===== config.mk =====
export PLATFORM = ihp-sg13g2
export DESIGN_NAME = writeback_stage_flat
export DESIGN_NICKNAME = d
export VERILOG_FILES = /design/src/rtl/writeback_stage_if.sv /design/src/rtl/writeback_stage.sv /design/src/flat_wrapper.sv
export SDC_FILE = /design/constraint.sdc
export NUM_CORES = 1
export LEC_CHECK = 0
export ABC_CLOCK_PERIOD_IN_PS = 3840
export BUFFER_PORTS_ARGS = -buffer_cell sg13g2_buf_4
export CORE_MARGIN = 20
export CORE_UTILIZATION = 55
export DETAILED_ROUTE_END_ITERATION = 12
export PLACE_DENSITY = 0.84
export REMOVE_ABC_BUFFERS = 1
export SLEW_MARGIN = 5
export SYNTH_ARGS = -nofsm -noshare
export SYNTH_HDL_FRONTEND = slang
export SYNTH_SLANG_ARGS = --single-unit

===== constraint.sdc =====
create_clock -name CLK -period 3.84 [get_ports CLK]
set_clock_uncertainty 0.2 [all_clocks]
set_input_delay 0.576 -clock CLK [delete_from_list [all_inputs] [get_ports CLK]]
set_output_delay 0.576 -clock CLK [all_outputs]
set_load 0.005 [all_outputs]

===== src/rtl/writeback_stage_if.sv =====
// Writeback stage bus: MEM-side capture inputs, MDU handshake, register
// file write port and pending-buffer status. The read-bypass signals exist
// only when WB_BYPASS_EN is defined.
// master: the surrounding pipeline / register file; slave: writeback_stage.
interface writeback_stage_if #(
    parameter int WIDTH = 32,
    parameter int RSELW = 5
);
    // MEM stage outputs captured by the WB latch
    logic             mem_valid;
    logic             mem_regwen;
    logic             mem_memtoreg;
    logic [RSELW-1:0] mem_wsel;
    logic [WIDTH-1:0] mem_result;
    logic [WIDTH-1:0] mem_dload;
    logic             wb_stall;
    logic             wb_flush;

    // Multicycle mult/div unit result handshake
    logic             mdu_valid;
    logic [RSELW-1:0] mdu_wsel;
    logic [WIDTH-1:0] mdu_wdat;
    logic             mdu_ready;

    // Register file write port
    logic             rf_wen;
    logic [RSELW-1:0] rf_wsel;
    logic [WIDTH-1:0] rf_wdat;

    // Pending buffer status for the hazard unit
    logic             pend_valid;
    logic [RSELW-1:0] pend_wsel;

`ifdef WB_BYPASS_EN
    // Same-cycle write-to-read bypass
    logic [RSELW-1:0] rsel1;
    logic [RSELW-1:0] rsel2;
    logic [WIDTH-1:0] rf_rdat1;
    logic [WIDTH-1:0] rf_rdat2;
    logic [WIDTH-1:0] byp_rdat1;
    logic [WIDTH-1:0] byp_rdat2;
`endif

    modport master (
        output mem_valid, mem_regwen, mem_memtoreg, mem_wsel, mem_result, mem_dload,
        output wb_stall, wb_flush,
        output mdu_valid, mdu_wsel, mdu_wdat,
        input  mdu_ready,
        input  rf_wen, rf_wsel, rf_wdat,
        input  pend_valid, pend_wsel
`ifdef WB_BYPASS_EN
        ,
        output rsel1, rsel2, rf_rdat1, rf_rdat2,
        input  byp_rdat1, byp_rdat2
`endif
    );

    modport slave (
        input  mem_valid, mem_regwen, mem_memtoreg, mem_wsel, mem_result, mem_dload,
        input  wb_stall, wb_flush,
        input  mdu_valid, mdu_wsel, mdu_wdat,
        output mdu_ready,
        output rf_wen, rf_wsel, rf_wdat,
        output pend_valid, pend_wsel
`ifdef WB_BYPASS_EN
        ,
        input  rsel1, rsel2, rf_rdat1, rf_rdat2,
        output byp_rdat1, byp_rdat2
`endif
    );
endinterface


===== src/rtl/writeback_stage.sv =====
// MEM/WB pipeline latch and sole owner of the register file write port.
// Merges in-order pipeline writes with out-of-order MDU results; an MDU
// result that collides with a pipeline write is parked in a one-entry
// pending buffer and drained into the next cycle without a pipeline write.
// Optional macro WB_BYPASS_EN adds a combinational write-to-read bypass.
module writeback_stage #(
    parameter int WIDTH = 32,
    parameter int RSELW = 5
) (
    input logic             CLK,
    input logic             RST,
    writeback_stage_if.slave bus
);

    typedef logic [WIDTH-1:0] word_t;
    typedef logic [RSELW-1:0] rsel_t;

    typedef struct packed {
        logic  valid;
        logic  regwen;
        logic  memtoreg;
        rsel_t wsel;
    } wb_ctrl_t;

    wb_ctrl_t ctrl_q;
    word_t    result_q;
    word_t    dload_q;

    logic     pend_valid_q;
    rsel_t    pend_wsel_q;
    word_t    pend_wdat_q;

    logic     pwr;
    word_t    pipe_wdat;
    logic     mdu_accept;
    logic     mdu_direct;
    logic     pend_load;
    logic     pend_clear;
    logic     port_wen;
    rsel_t    port_wsel;
    word_t    port_wdat;

    // Control half of the WB latch; flush beats stall.
    always_ff @(posedge CLK or posedge RST) begin
        // NOTE: sequential state is assigned with <= so every flop samples
        // the pre-edge values regardless of block ordering.
        if (RST) begin
            ctrl_q <= '0;
        end else if (bus.wb_flush) begin
            ctrl_q.valid <= 1'b0;
        end else if (!bus.wb_stall) begin
            ctrl_q <= '{valid:    bus.mem_valid,
                        regwen:   bus.mem_regwen,
                        memtoreg: bus.mem_memtoreg,
                        wsel:     bus.mem_wsel};
        end
    end

    // Data half of the WB latch; captured alongside the control half.
    always_ff @(posedge CLK) begin
        // NOTE: data words carry no reset; they are only consumed while the
        // matching valid bit (which is reset) says they are meaningful.
        if (!bus.wb_stall) begin
            result_q <= bus.mem_result;
            dload_q  <= bus.mem_dload;
        end
    end

    // Pipeline write request and source selection, straight from the latch.
    always_comb begin
        pwr       = ctrl_q.valid & ctrl_q.regwen & (ctrl_q.wsel != '0);
        pipe_wdat = ctrl_q.memtoreg ? dload_q : result_q;
    end

    // MDU acceptance and pending-buffer load/clear decisions.
    always_comb begin
        mdu_accept = bus.mdu_valid & ~pend_valid_q;
        // Gated by RST so the port stays quiet while reset is held.
        mdu_direct = mdu_accept & (bus.mdu_wsel != '0) & ~RST;
        // A same-destination MDU result is older than the pipeline write, so
        // it is dropped rather than parked.
        pend_load  = mdu_accept & pwr & (bus.mdu_wsel != '0) &
                     (bus.mdu_wsel != ctrl_q.wsel);
        // Drain on a free slot, or drop when the pipeline overwrites it.
        pend_clear = pend_valid_q & (~pwr | (pend_wsel_q == ctrl_q.wsel));
    end

    // Pending buffer occupancy.
    always_ff @(posedge CLK or posedge RST) begin
        if (RST) begin
            pend_valid_q <= 1'b0;
        end else if (pend_load) begin
            pend_valid_q <= 1'b1;
        end else if (pend_clear) begin
            pend_valid_q <= 1'b0;
        end
    end

    // Pending buffer payload.
    always_ff @(posedge CLK) begin
        if (pend_load) begin
            pend_wsel_q <= bus.mdu_wsel;
            pend_wdat_q <= bus.mdu_wdat;
        end
    end

    // Write port arbitration: pipeline, then pending, then direct MDU.
    always_comb begin
        // NOTE: defaults first so every path assigns every output and no
        // latch is inferred.
        port_wen  = 1'b0;
        port_wsel = '0;
        port_wdat = '0;
        if (pwr) begin
            port_wen  = 1'b1;
            port_wsel = ctrl_q.wsel;
            port_wdat = pipe_wdat;
        end else if (pend_valid_q) begin
            port_wen  = 1'b1;
            port_wsel = pend_wsel_q;
            port_wdat = pend_wdat_q;
        end else if (mdu_direct) begin
            port_wen  = 1'b1;
            port_wsel = bus.mdu_wsel;
            port_wdat = bus.mdu_wdat;
        end
    end

    // Drive the bus outputs.
    always_comb begin
        bus.rf_wen     = port_wen;
        bus.rf_wsel    = port_wsel;
        bus.rf_wdat    = port_wdat;
        bus.mdu_ready  = ~pend_valid_q;
        bus.pend_valid = pend_valid_q;
        bus.pend_wsel  = pend_valid_q ? pend_wsel_q : '0;
    end

`ifdef WB_BYPASS_EN
    // Forward the write in flight to matching reads; r0 is never forwarded.
    always_comb begin
        bus.byp_rdat1 = bus.rf_rdat1;
        bus.byp_rdat2 = bus.rf_rdat2;
        if (port_wen && (port_wsel == bus.rsel1) && (bus.rsel1 != '0)) begin
            bus.byp_rdat1 = port_wdat;
        end
        if (port_wen && (port_wsel == bus.rsel2) && (bus.rsel2 != '0)) begin
            bus.byp_rdat2 = port_wdat;
        end
    end
`endif

endmodule


===== src/flat_wrapper.sv =====
// flat-port wrapper written by rule: the top's interface ports become plain ports
module writeback_stage_flat 
#(
    parameter int WIDTH = 32,
    parameter int RSELW = 5
)
  (CLK, RST, bus_mem_valid, bus_mem_regwen, bus_mem_memtoreg, bus_mem_wsel, bus_mem_result, bus_mem_dload, bus_wb_stall, bus_wb_flush, bus_mdu_valid, bus_mdu_wsel, bus_mdu_wdat, bus_mdu_ready, bus_rf_wen, bus_rf_wsel, bus_rf_wdat, bus_pend_valid, bus_pend_wsel);
  writeback_stage_if #(.WIDTH(WIDTH), .RSELW(RSELW)) bus_i ();
  input logic CLK;
  input logic RST;
  input wire logic [$bits(bus_i.mem_valid)-1:0] bus_mem_valid;
  input wire logic [$bits(bus_i.mem_regwen)-1:0] bus_mem_regwen;
  input wire logic [$bits(bus_i.mem_memtoreg)-1:0] bus_mem_memtoreg;
  input wire logic [$bits(bus_i.mem_wsel)-1:0] bus_mem_wsel;
  input wire logic [$bits(bus_i.mem_result)-1:0] bus_mem_result;
  input wire logic [$bits(bus_i.mem_dload)-1:0] bus_mem_dload;
  input wire logic [$bits(bus_i.wb_stall)-1:0] bus_wb_stall;
  input wire logic [$bits(bus_i.wb_flush)-1:0] bus_wb_flush;
  input wire logic [$bits(bus_i.mdu_valid)-1:0] bus_mdu_valid;
  input wire logic [$bits(bus_i.mdu_wsel)-1:0] bus_mdu_wsel;
  input wire logic [$bits(bus_i.mdu_wdat)-1:0] bus_mdu_wdat;
  output wire logic [$bits(bus_i.mdu_ready)-1:0] bus_mdu_ready;
  output wire logic [$bits(bus_i.rf_wen)-1:0] bus_rf_wen;
  output wire logic [$bits(bus_i.rf_wsel)-1:0] bus_rf_wsel;
  output wire logic [$bits(bus_i.rf_wdat)-1:0] bus_rf_wdat;
  output wire logic [$bits(bus_i.pend_valid)-1:0] bus_pend_valid;
  output wire logic [$bits(bus_i.pend_wsel)-1:0] bus_pend_wsel;
  assign bus_i.mem_valid = bus_mem_valid;
  assign bus_i.mem_regwen = bus_mem_regwen;
  assign bus_i.mem_memtoreg = bus_mem_memtoreg;
  assign bus_i.mem_wsel = bus_mem_wsel;
  assign bus_i.mem_result = bus_mem_result;
  assign bus_i.mem_dload = bus_mem_dload;
  assign bus_i.wb_stall = bus_wb_stall;
  assign bus_i.wb_flush = bus_wb_flush;
  assign bus_i.mdu_valid = bus_mdu_valid;
  assign bus_i.mdu_wsel = bus_mdu_wsel;
  assign bus_i.mdu_wdat = bus_mdu_wdat;
  assign bus_mdu_ready = bus_i.mdu_ready;
  assign bus_rf_wen = bus_i.rf_wen;
  assign bus_rf_wsel = bus_i.rf_wsel;
  assign bus_rf_wdat = bus_i.rf_wdat;
  assign bus_pend_valid = bus_i.pend_valid;
  assign bus_pend_wsel = bus_i.pend_wsel;
  writeback_stage #(.WIDTH(WIDTH), .RSELW(RSELW)) u_core (.CLK(CLK), .RST(RST), .bus(bus_i));
endmodule

==> results of run 1 <==
## routing by layer
layer   global-route usage, %  wire (µm)  vias to the layer above
Metal1                      -          -                     2164
Metal2                   23.0      10800                     1865
Metal3                   14.8       9290                       48
Metal4                      0        230                        0
Metal5                      0          0                        -
## report_power, final
part	switching (mW)	internal, mW
Clock	0.265	0.316
Sequential	0.0920	1.82
Combinational	0.160	0.261
Total	0.516	2.40
## cell type report
cell class / count / share of cell area, %
Multi-Input combinational cell: 285 / 29.3
Clock buffer: 17 / 3.01
Timing Repair Buffer: 208 / 20.4
Clock inverter: 2 / 0.0836
Inverter: 4 / 0.167
Tie cell: 101 / 5.63
Sequential cell: 110 / 41.4
## worst max-delay path, cell delays in order
cell and delay (ns):
buf_4 0.06, nor2b_1 0.13, and3_2 0.22, buf_1 0.17, buf_1 0.21, buf_1 0.21
a221oi_1 0.11, a21oi_1 0.11, buf_4 0.12
## cells in the mapped netlist, types with 2 or more instances
library cell,count,area [µm²]
dfrbpq_1,110,5390
mux2_1,106,1920
o21ai_1,39,354
a21oi_1,38,345
a221oi_1,34,494
nand2b_1,34,308
buf_1,19,138
buf_2,10,90.7
xnor2_1,7,102
and2_1,5,45.4
nand2_1,5,36.3
nand3_1,5,45.4
buf_8,4,94.3
inv_1,4,21.8
buf_16,3,136
xor2_1,3,43.5
buf_4,2,29.0
nor4_2,2,43.5
## layout by cell type, fill, tap and decap left out, types with 2 or more instances in the layout
cell,netlist,layout
buf_4,2,159
dfrbpq_1,110,110
mux2_1,106,106
tiehi,1,101
buf_1,19,50
o21ai_1,39,39
a21oi_1,38,38
nand2b_1,34,34
a221oi_1,34,34
buf_8,4,16
xnor2_1,7,7
inv_1,4,6
nand2_1,5,5
nand3_1,5,5
and2_1,5,5
xor2_1,3,3
nor4_2,2,2
## logic make-up (layout without fill, tap and decap cells)
group           count (synthesis)  count (layout)  share of synthesized area [%]
compound gates                112             112                           12.4
xor+xnor                       10              10                           1.49
buf+inv                        42             231                           5.24
flops                         110             110                           55.4
mux                           106             106                           19.8
other cells                     1             101                         0.0746
simple gates                   57              57                           5.63
## sequential cells by signal, summed over array words and instances, names as in the netlist
register and cells:
u_core.ctrl_q 8, u_core.pend_wdat_q 32, u_core.result_q 32, u_core.dload_q 32
u_core.bus.pend_valid 1, u_core.pend_wsel_q 5
## worst min path at each step
| stage | cells past startpoint | to | from | slack, ns |
|---|---|---|---|---|
| 6_report | 1 | u_core.dload_q[14] | u_core.dload_q[14] | 0.11 |
| 2_1_floorplan | 2 | u_core.ctrl_q[7] | u_core.ctrl_q[7] | 0.09 |
| 3_5_place_dp | 1 | u_core.dload_q[15] | u_core.dload_q[15] | 0.11 |
| 5_1_grt | 1 | u_core.dload_q[14] | u_core.dload_q[14] | 0.12 |
| 3_3_place_gp | 1 | u_core.dload_q[3] | u_core.dload_q[3] | 0.11 |
| 4_1_cts | 1 | u_core.dload_q[14] | u_core.dload_q[14] | 0.12 |
==> results.ini, run 1 <==
[power_and_ir_drop]
p_leak_nw=357
peakVddDrop_uv=2520
power_density_mw_per_mm2=224
power_mw=2.91

[floorplanning]
io_pins=159
row_count=34
die_h_um=173
core_area_mm2=0.0170
initial_utilization_pct=57.1
die_area_mm2=0.0299
die_w_um=173
tap_cells=0

[global_route]
grt_usage_pct=9.21
grt_pass1_wl_um=31500
grt_max_degree=17
globalRouteOverflowTotal=0
first_global_vias=4505
antenna_found_initial=0

[synthesis]
synth.distinct_cells=26
synth-main-ff-cell=dfrbpq_1
synth.avg_cell_area_um2=22.2
synth_warnings=1
ys_seq_area_share_pct=55.4
syn-instance-count=438
synth_seq_cells=110
synthesis.area_mm2=0.00973

[clock_network]
cts_buffer_depth=2
clkTransAtPathRegs_ns=0.04
numCtsBuffers=17
clock_latency_ns=0.33
cts_tree=built
postCtsSetupBuffers=0
holdBufCountCts=0
root_buffer=buf_4
h-tree-depth=4
ctsResizeCount=0
cts.sinks=110

[sta]
timing.fmax_mhz=371
fin_hold_ws_ns=0.114
layout_setup_ws_ns=1.14
drv_slew=0
tns_ns=0
drv_fanout=1
final-hold-violation-count=0
slew_headroom_pct=83.9
rsz0062_at_grt=no
period_needed_ns=2.70
setup_viol=0
worst_slew_pin_slew_ns=0.403
finalCritPeriodShare_pct=70.2

[critical_path]
criticalPathCategory=primary input to primary output
setup.worst_path.end=bus_rf_wdat[13]
start_kind=primary input
r2r_slack_ns=1.95
critPathArrivalTime_ns=1.92
rr_worst_depth=6
r2r_start=u_core.ctrl_q[0]
crit_required_ns=3.06
path_max_fanout=8
cp-startpoint=bus_mdu_valid
timing.rr.end=u_core.pend_wdat_q[8]
crit_path_end_kind=primary output

[placement]
gp_congestion=0.585
dpl_cell_area_mm2=0.0126
dpl_worst_slack_ns=1.18
dp_hpwl_um=16900
port-buffer-count=158
placed_cells=708

[routing]
drc=0
first_pass_iters=4
wirelength_um=20400
via_count=4077
ant_nets=0
wl_per_cell_um=28.0
viasPerCell=5.61
drtIter0Drc=162

[layout]
final_core_util_pct=76.5
n_antenna_cell=0
drive_gt1_share_pct=24.8
num-nets-final=841
seq_area_mm2=0.00539
multi_input_comb_area_mm2=0.00382
areaGrowthSynthToFinish_pct=33.9
final_cell_area_mm2=0.0130
stdcell_count=727
final.fill_count=705

[job]
max_cap_violations=0

[status]
violations=max-fanout violations
status=complete, but fails checks

[min_path]
hold_path_class=flip-flop to flip-flop

No activity file was read; power rests on OpenSTA's default activity.
==> run 2: changes to the inputs <==
Settings changed: ABC_AREA from default to 1, ABC_CLOCK_PERIOD_IN_PS 3840 to 2750, CORE_UTILIZATION 55 to 54, PLACE_DENSITY 0.84 to 0.82.
Clock period 3.84 ns to 2.75 ns, I/O delays scaled along.
==> results.ini, run 2 <==
[status]
status=complete, but fails checks  ; unchanged
violations=max-fanout violations  ; unchanged

[layout]
final.fill_count=816  ; was 705
multi_input_comb_area_mm2=0.00450  ; was 0.00382 mm²
drive_gt1_share_pct=22.9  ; was 24.8%
n_antenna_cell=0  ; unchanged
final_cell_mix=buf_4 (158), dfrbpq_1 (110), nand2_1 (107)  ; was buf_4 (159), dfrbpq_1 (110), mux2_1 (106)
stdcell_count=898  ; was 727
reg_top3=u_core.dload_q (32), u_core.pend_wdat_q (32), u_core.result_q (32)  ; unchanged
seq_area_mm2=0.00539  ; unchanged
layout_commonest_cell=buf_4  ; unchanged
areaGrowthSynthToFinish_pct=34.5  ; was 33.9%
num-nets-final=1012  ; was 841

[sta]
rsz0062_at_grt=no  ; unchanged
timing.fmax_mhz=430
layout_setup_ws_ns=0.422  ; was 1.14 ns
slew_headroom_pct=89.4  ; was 83.9%
setup_viol=0  ; unchanged
finalCritPeriodShare_pct=84.6
drv_slew=0  ; unchanged
period_needed_ns=2.33
fin_hold_ws_ns=0.0575  ; was 0.114 ns
final-hold-violation-count=0  ; unchanged
tns_ns=0  ; unchanged
worst_slew_pin_slew_ns=0.265  ; was 0.403 ns
drv_fanout=1  ; unchanged

[job]
max_cap_violations=0  ; unchanged

[floorplanning]
core_area_mm2=0.0189  ; was 0.0170 mm²
tap_cells=0  ; unchanged
io_pins=159  ; unchanged
initial_utilization_pct=55.7  ; was 57.1%
row_count=36  ; was 34
die_area_mm2=0.0323  ; was 0.0299 mm²
die_w_um=180  ; was 173 µm
die_h_um=180  ; was 173 µm

[clock_network]
postCtsSetupBuffers=0  ; unchanged
cts.sinks=110  ; unchanged
ctsResizeCount=0  ; unchanged
h-tree-depth=4  ; unchanged
clkTransAtPathRegs_ns=0.03  ; was 0.04 ns
cts_tree=built  ; unchanged
root_buffer=buf_8  ; was buf_4
cts_buffer_depth=2  ; unchanged
holdBufCountCts=0  ; unchanged
numCtsBuffers=17  ; unchanged
clock_latency_ns=0.30  ; was 0.33 ns

[synthesis]
synth-main-ff-cell=dfrbpq_1  ; unchanged
synth.distinct_cells=26  ; unchanged
synth_seq_cells=110  ; unchanged
synth_area_leaders=dfrbpq_1 (51%), mux2_1 (12%), a21oi_1 (8.3%)  ; was dfrbpq_1 (55%), mux2_1 (20%), a221oi_1 (5.1%)
netlist.top_cell.by_area=dfrbpq_1  ; unchanged
syn-instance-count=605  ; was 438
ys_top_cells_by_count=dfrbpq_1 (110), nand2_1 (107), a21oi_1 (97), mux2_1 (68), nor2b_1 (65)  ; was dfrbpq_1 (110), mux2_1 (106), o21ai_1 (39), a21oi_1 (38)
synthesis.area_mm2=0.0105  ; was 0.00973 mm²
synth.avg_cell_area_um2=17.4  ; was 22.2 µm²
synth_warnings=1  ; unchanged
ys_seq_area_share_pct=51.1  ; was 55.4%
synth_most_common_cell=dfrbpq_1  ; unchanged
yosysTopAreaCellShare_pct=51.1  ; was 55.4%

[global_route]
first_global_vias=5229  ; was 4505
antenna_found_initial=0  ; unchanged
grt_max_degree=17  ; unchanged
grt_usage_pct=9.82  ; was 9.21%
globalRouteOverflowTotal=0  ; unchanged
grt_pass1_wl_um=35500  ; was 31500 µm

[critical_path]
critPathMaxStageDelay_ns=0.23  ; was 0.22 ns
cp-startpoint=u_core.ctrl_q[0]  ; was bus_mdu_valid
critPathArrivalTime_ns=1.72  ; was 1.92 ns
start_kind=flip-flop  ; was primary input
path_common_cell=buf_1  ; unchanged
path_max_fanout=8  ; unchanged
path_cells=nor2_1, nand3_1, nand2_2, buf_2, buf_1, buf_1, nor2b_1, a21oi_1, buf_4  ; was buf_4, nor2b_1, and3_2, buf_1, buf_1, buf_1, a221oi_1, a21oi_1, buf_4
r2r_start=u_core.ctrl_q[2]  ; was u_core.ctrl_q[0]
cpMaxStageDelayCell=dfrbpq_1  ; was and3_2
crit_required_ns=2.14  ; was 3.06 ns
criticalPathCategory=flip-flop to primary output  ; was primary input to primary output
crit_path_end_kind=primary output  ; unchanged

[power_and_ir_drop]
p_leak_nw=411  ; was 357 nW
power_density_mw_per_mm2=329  ; was 224 mW/mm²
power_mw=4.66  ; was 2.91 mW
peakVddDrop_uv=7180  ; was 2520 µV

[routing]
via_count=4838  ; was 4077
drt-metal2-wl_um=12100  ; was 10800 µm
drtIter0Drc=187  ; was 162
wl_per_cell_um=25.6  ; was 28.0 µm
viasPerCell=5.39  ; was 5.61
wl_metal3_um=10600  ; was 9290 µm
first_pass_iters=4  ; unchanged
wl_metal4_um=319  ; was 230 µm
wirelength_um=23000  ; was 20400 µm
ant_nets=0  ; unchanged
drc=0  ; unchanged

[placement]
gp_congestion=0.565  ; was 0.585
placed_cells=879  ; was 708
port-buffer-count=158  ; unchanged
dp_hpwl_um=19000  ; was 16900 µm
dpl_worst_slack_ns=0.487  ; was 1.18 ns

[min_path]
min_from=bus_wb_flush  ; was u_core.dload_q[14]
hold_path_class=primary input to flip-flop  ; was flip-flop to flip-flop

-- run 2: layout make-up --
| class | instances | area share [%] |
|---|---|---|
| multi-input cells | 438 | 31.7 |
| inverters | 13 | 0.537 |
| flip-flops and latches | 110 | 38.0 |
| tie cells | 101 | 5.17 |
| clock buffers | 17 | 5.28 |
| repair buffers | 217 | 19.2 |
| clock inverters | 2 | 0.0768 |
-- run 2: worst paths after layout --
kind | to | slack (ns) | depth (start not counted)
max in group asynchronous | u_core.ctrl_q[1] | 1.82 | 3
worst min register to register | u_core.pend_wdat_q[30] | 0.09 | 2
worst min-delay path | u_core.ctrl_q[7] | 0.06 | 2
worst max-delay path | bus_rf_wdat[3] | 0.42 | 9
worst max register to register | u_core.pend_wdat_q[5] | 0.82 | 10
min in group asynchronous | u_core.ctrl_q[0] | 0.21 | 2
-- run 2: logic make-up (layout without fill, tap and decap cells) --
group           Yosys count  after routing  synth area share (%)
simple gates            258            258                  20.8
flops                   110            110                  51.1
compound gates          102            102                  8.81
mux                      68             68                  11.7
buf+inv                  56            249                  6.19
xor+xnor                 10             10                  1.38
other cells               1            101                0.0688
-- run 2: where the power goes --
| part | total [mW] | internal, mW | switching (mW) |
|---|---|---|---|
| Sequential | 2.67 | 2.54 | 0.130 |
| Combinational | 0.679 | 0.391 | 0.287 |
| Clock | 1.32 | 0.873 | 0.444 |
| Total | 4.66 | 3.80 | 0.861 |
-- run 2: worst max-delay path: cells and delay by family, from the launching register on --
family | cells | cell delay (ns)
compound gates | 1 | 0.11
buf+inv | 4 | 0.71
flops | 1 | 0.23
simple gates | 4 | 0.37
-- run 2: metal layers --
metal	up-vias	global-route usage, %	part of all wire [%]
Metal1	2583	-	-
Metal2	2179	23.6	52
Metal3	76	16.4	46
Metal5	-	0	0
Metal4	0	0	1.4
-- run 2: stage by stage --
step	instance area [µm²]	utilization [%]
2_1_floorplan	10700	-
3_3_place_gp	13400	70.9
3_5_place_dp	13400	70.9
4_1_cts	14200	74.9
5_1_grt	14200	74.9
6_report	14200	74.9
==> run 3: changes to the inputs <==
Settings changed: ABC_AREA 1 to 0, ABC_CLOCK_PERIOD_IN_PS 2750 to 2100, CORE_UTILIZATION 54 to 48, PLACE_DENSITY 0.82 to 0.78.
Clock period 2.75 ns to 2.1 ns, I/O delays scaled along.
==> results.ini, run 3 (synthesis results as in run 1) <==
[floorplanning]
core_area_mm2=0.0193  ; was 0.0189 mm²
io_pins=159  ; unchanged
row_count=36  ; unchanged
die_h_um=182  ; was 180 µm
die_area_mm2=0.0333  ; was 0.0323 mm²
initial_utilization_pct=50.3  ; was 55.7%
tap_cells=0  ; unchanged
die_w_um=182  ; was 180 µm

[sta]
drv_fanout=1  ; unchanged
worst_slew_pin_slew_ns=0.637  ; was 0.265 ns
setup_viol=0  ; unchanged
tns_ns=0  ; unchanged
rsz0062_at_grt=no  ; unchanged
period_needed_ns=2.00
slew_headroom_pct=74.6  ; was 89.4%
finalCritPeriodShare_pct=95.3
timing.fmax_mhz=500
drv_slew=0  ; unchanged
final-hold-violation-count=0  ; unchanged

[clock_network]
clkTransAtPathRegs_ns=0.03  ; about the same
numCtsBuffers=17  ; unchanged
clock_latency_ns=0.29  ; was 0.30 ns
cts.sinks=110  ; unchanged
h-tree-depth=4  ; unchanged
cts_tree=built  ; unchanged
root_buffer=buf_8  ; unchanged
cts_buffer_depth=2  ; unchanged

[critical_path]
path_max_fanout=8  ; unchanged
crit_path_end_kind=primary output  ; unchanged
criticalPathCategory=flip-flop to primary output  ; unchanged
critPathArrivalTime_ns=1.49  ; was 1.72 ns
start_kind=flip-flop  ; unchanged
crit_required_ns=1.58  ; was 2.14 ns

[global_route]
grt_max_degree=17  ; unchanged
antenna_found_initial=0  ; unchanged
grt_pass1_wl_um=32100  ; was 35500 µm
globalRouteOverflowTotal=0  ; unchanged
first_global_vias=4531  ; was 5229
grt_usage_pct=8.54  ; was 9.82%

[layout]
n_antenna_cell=0  ; unchanged
reg_top3=u_core.dload_q (32), u_core.pend_wdat_q (32), u_core.result_q (32)  ; unchanged
drive_gt1_share_pct=25.6  ; was 22.9%
final.fill_count=801  ; was 816
final_cell_mix=buf_4 (163), dfrbpq_1 (109), mux2_1 (106)  ; was buf_4 (158), dfrbpq_1 (110), nand2_1 (107)
final_cell_area_mm2=0.0142  ; about the same
num-nets-final=886  ; was 1012
areaGrowthSynthToFinish_pct=45.6  ; was 34.5%
layout_commonest_cell=buf_4  ; unchanged

[power_and_ir_drop]
power.internal_mw=5.00  ; was 3.80 mW
p_sw_share_pct=17.2  ; was 18.5%
power_density_mw_per_mm2=427  ; was 329 mW/mm²
p_leak_nw=462  ; was 411 nW
pwr-share-seq_pct=58.0  ; was 57.2%
p_clk_share_pct=28.3  ; was 28.2%
peakVddDrop_uv=4250  ; was 7180 µV
pwr-share-comb_pct=13.7  ; was 14.6%
switchingPower_mw=1.04  ; was 0.861 mW

[job]
max_cap_violations=0  ; unchanged

[placement]
dp_hpwl_um=17100  ; was 19000 µm
port-buffer-count=158  ; unchanged
dpl_cell_area_mm2=0.0127  ; was 0.0134 mm²
gp_congestion=0.574  ; was 0.565

[routing]
ant_nets=0  ; unchanged
drc=0  ; unchanged
wirelength_um=21300  ; was 23000 µm
drt-metal2-wl_um=11700  ; was 12100 µm
wl_per_cell_um=27.6  ; was 25.6 µm
viasPerCell=5.33  ; was 5.39
via_count=4115  ; was 4838
first_pass_iters=4  ; unchanged
wl_metal4_um=88  ; was 319 µm
drtIter0Drc=161  ; was 187
wl_metal3_um=9540  ; was 10600 µm

[min_path]
hold_path_class=primary input to flip-flop  ; unchanged

[status]
status=complete, but fails checks  ; unchanged
violations=max-fanout violations  ; unchanged

## run 3: metrics by stage
step	worst slack, ns	total power, mW	utilization [%]	std cells	hold WS [ns]
6_report	0.0981	6.05	73.2	772	0.0157
5_1_grt	0.00132	6.25	73.2	772	0.00163
3_3_place_gp	0.190	4.26	65.6	710	0.107
4_1_cts	0.00643	6.06	71.8	756	0.000353
2_1_floorplan	-1.49	3.91	-	500	0.0936
3_5_place_dp	0.146	4.29	65.6	710	0.108
## run 3: worst max-delay path, stage by stage (launching register included)
cell and delay, ns:
dfrbpq_1 0.24, nor2b_1 0.14, and3_2 0.19, buf_8 0.09, buf_1 0.17, a221oi_1 0.12, a21oi_1 0.11, buf_4 0.12
## run 3: final cells by class
type	count	area, µm²	share of cell area, %
clock inverters	2	10.9	0.0769
inverters	4	21.8	0.154
multi-input cells	285	3820	27.0
tie cells	101	733	5.18
repair buffers	253	3430	24.2
clock buffers	17	749	5.29
flip-flops and latches	110	5390	38.1
## run 3: power by group through the flow
| stage | sequential, mW | clock, mW | combinational, mW |
|---|---|---|---|
| floorplan | 3.48 | 0 | 0.428 |
| global placement | 3.51 | 0 | 0.743 |
| detailed placement | 3.53 | 0 | 0.763 |
| CTS | 3.51 | 1.74 | 0.804 |
| global route | 3.54 | 1.81 | 0.900 |
| finish | 3.51 | 1.71 | 0.827 |
## run 3: final timing paths
kind	cells after the start	endpoint	slack [ns]	startpoint
max	7	bus_rf_wdat[12]	0.1	u_core.bus.pend_valid
max in group asynchronous	3	u_core.ctrl_q[6]	1.35	RST
min in group asynchronous	2	u_core.ctrl_q[1]	0.05	RST
max reg2reg	6	u_core.pend_wdat_q[8]	0.22	u_core.ctrl_q[4]
min	2	u_core.result_q[1]	0.02	bus_mem_result[1]
min reg2reg	1	u_core.dload_q[5]	0.11	u_core.dload_q[5]
## run 3: per-layer routing
metal	vias up	GRT usage, %	share of wire [%]
Metal2	1825	21.4	55
Metal4	0	0	0.41
Metal5	-	0	0
Metal1	2258	-	-
Metal3	32	13.7	45
## run 3: repair_timing
action	CTS	global route
setup buffers	0	3
endpoints found under the hold margin	26	13
gates resized for setup	6	7
pin swaps	0	3
hold buffers	27	13
setup endpoints to repair	19	29
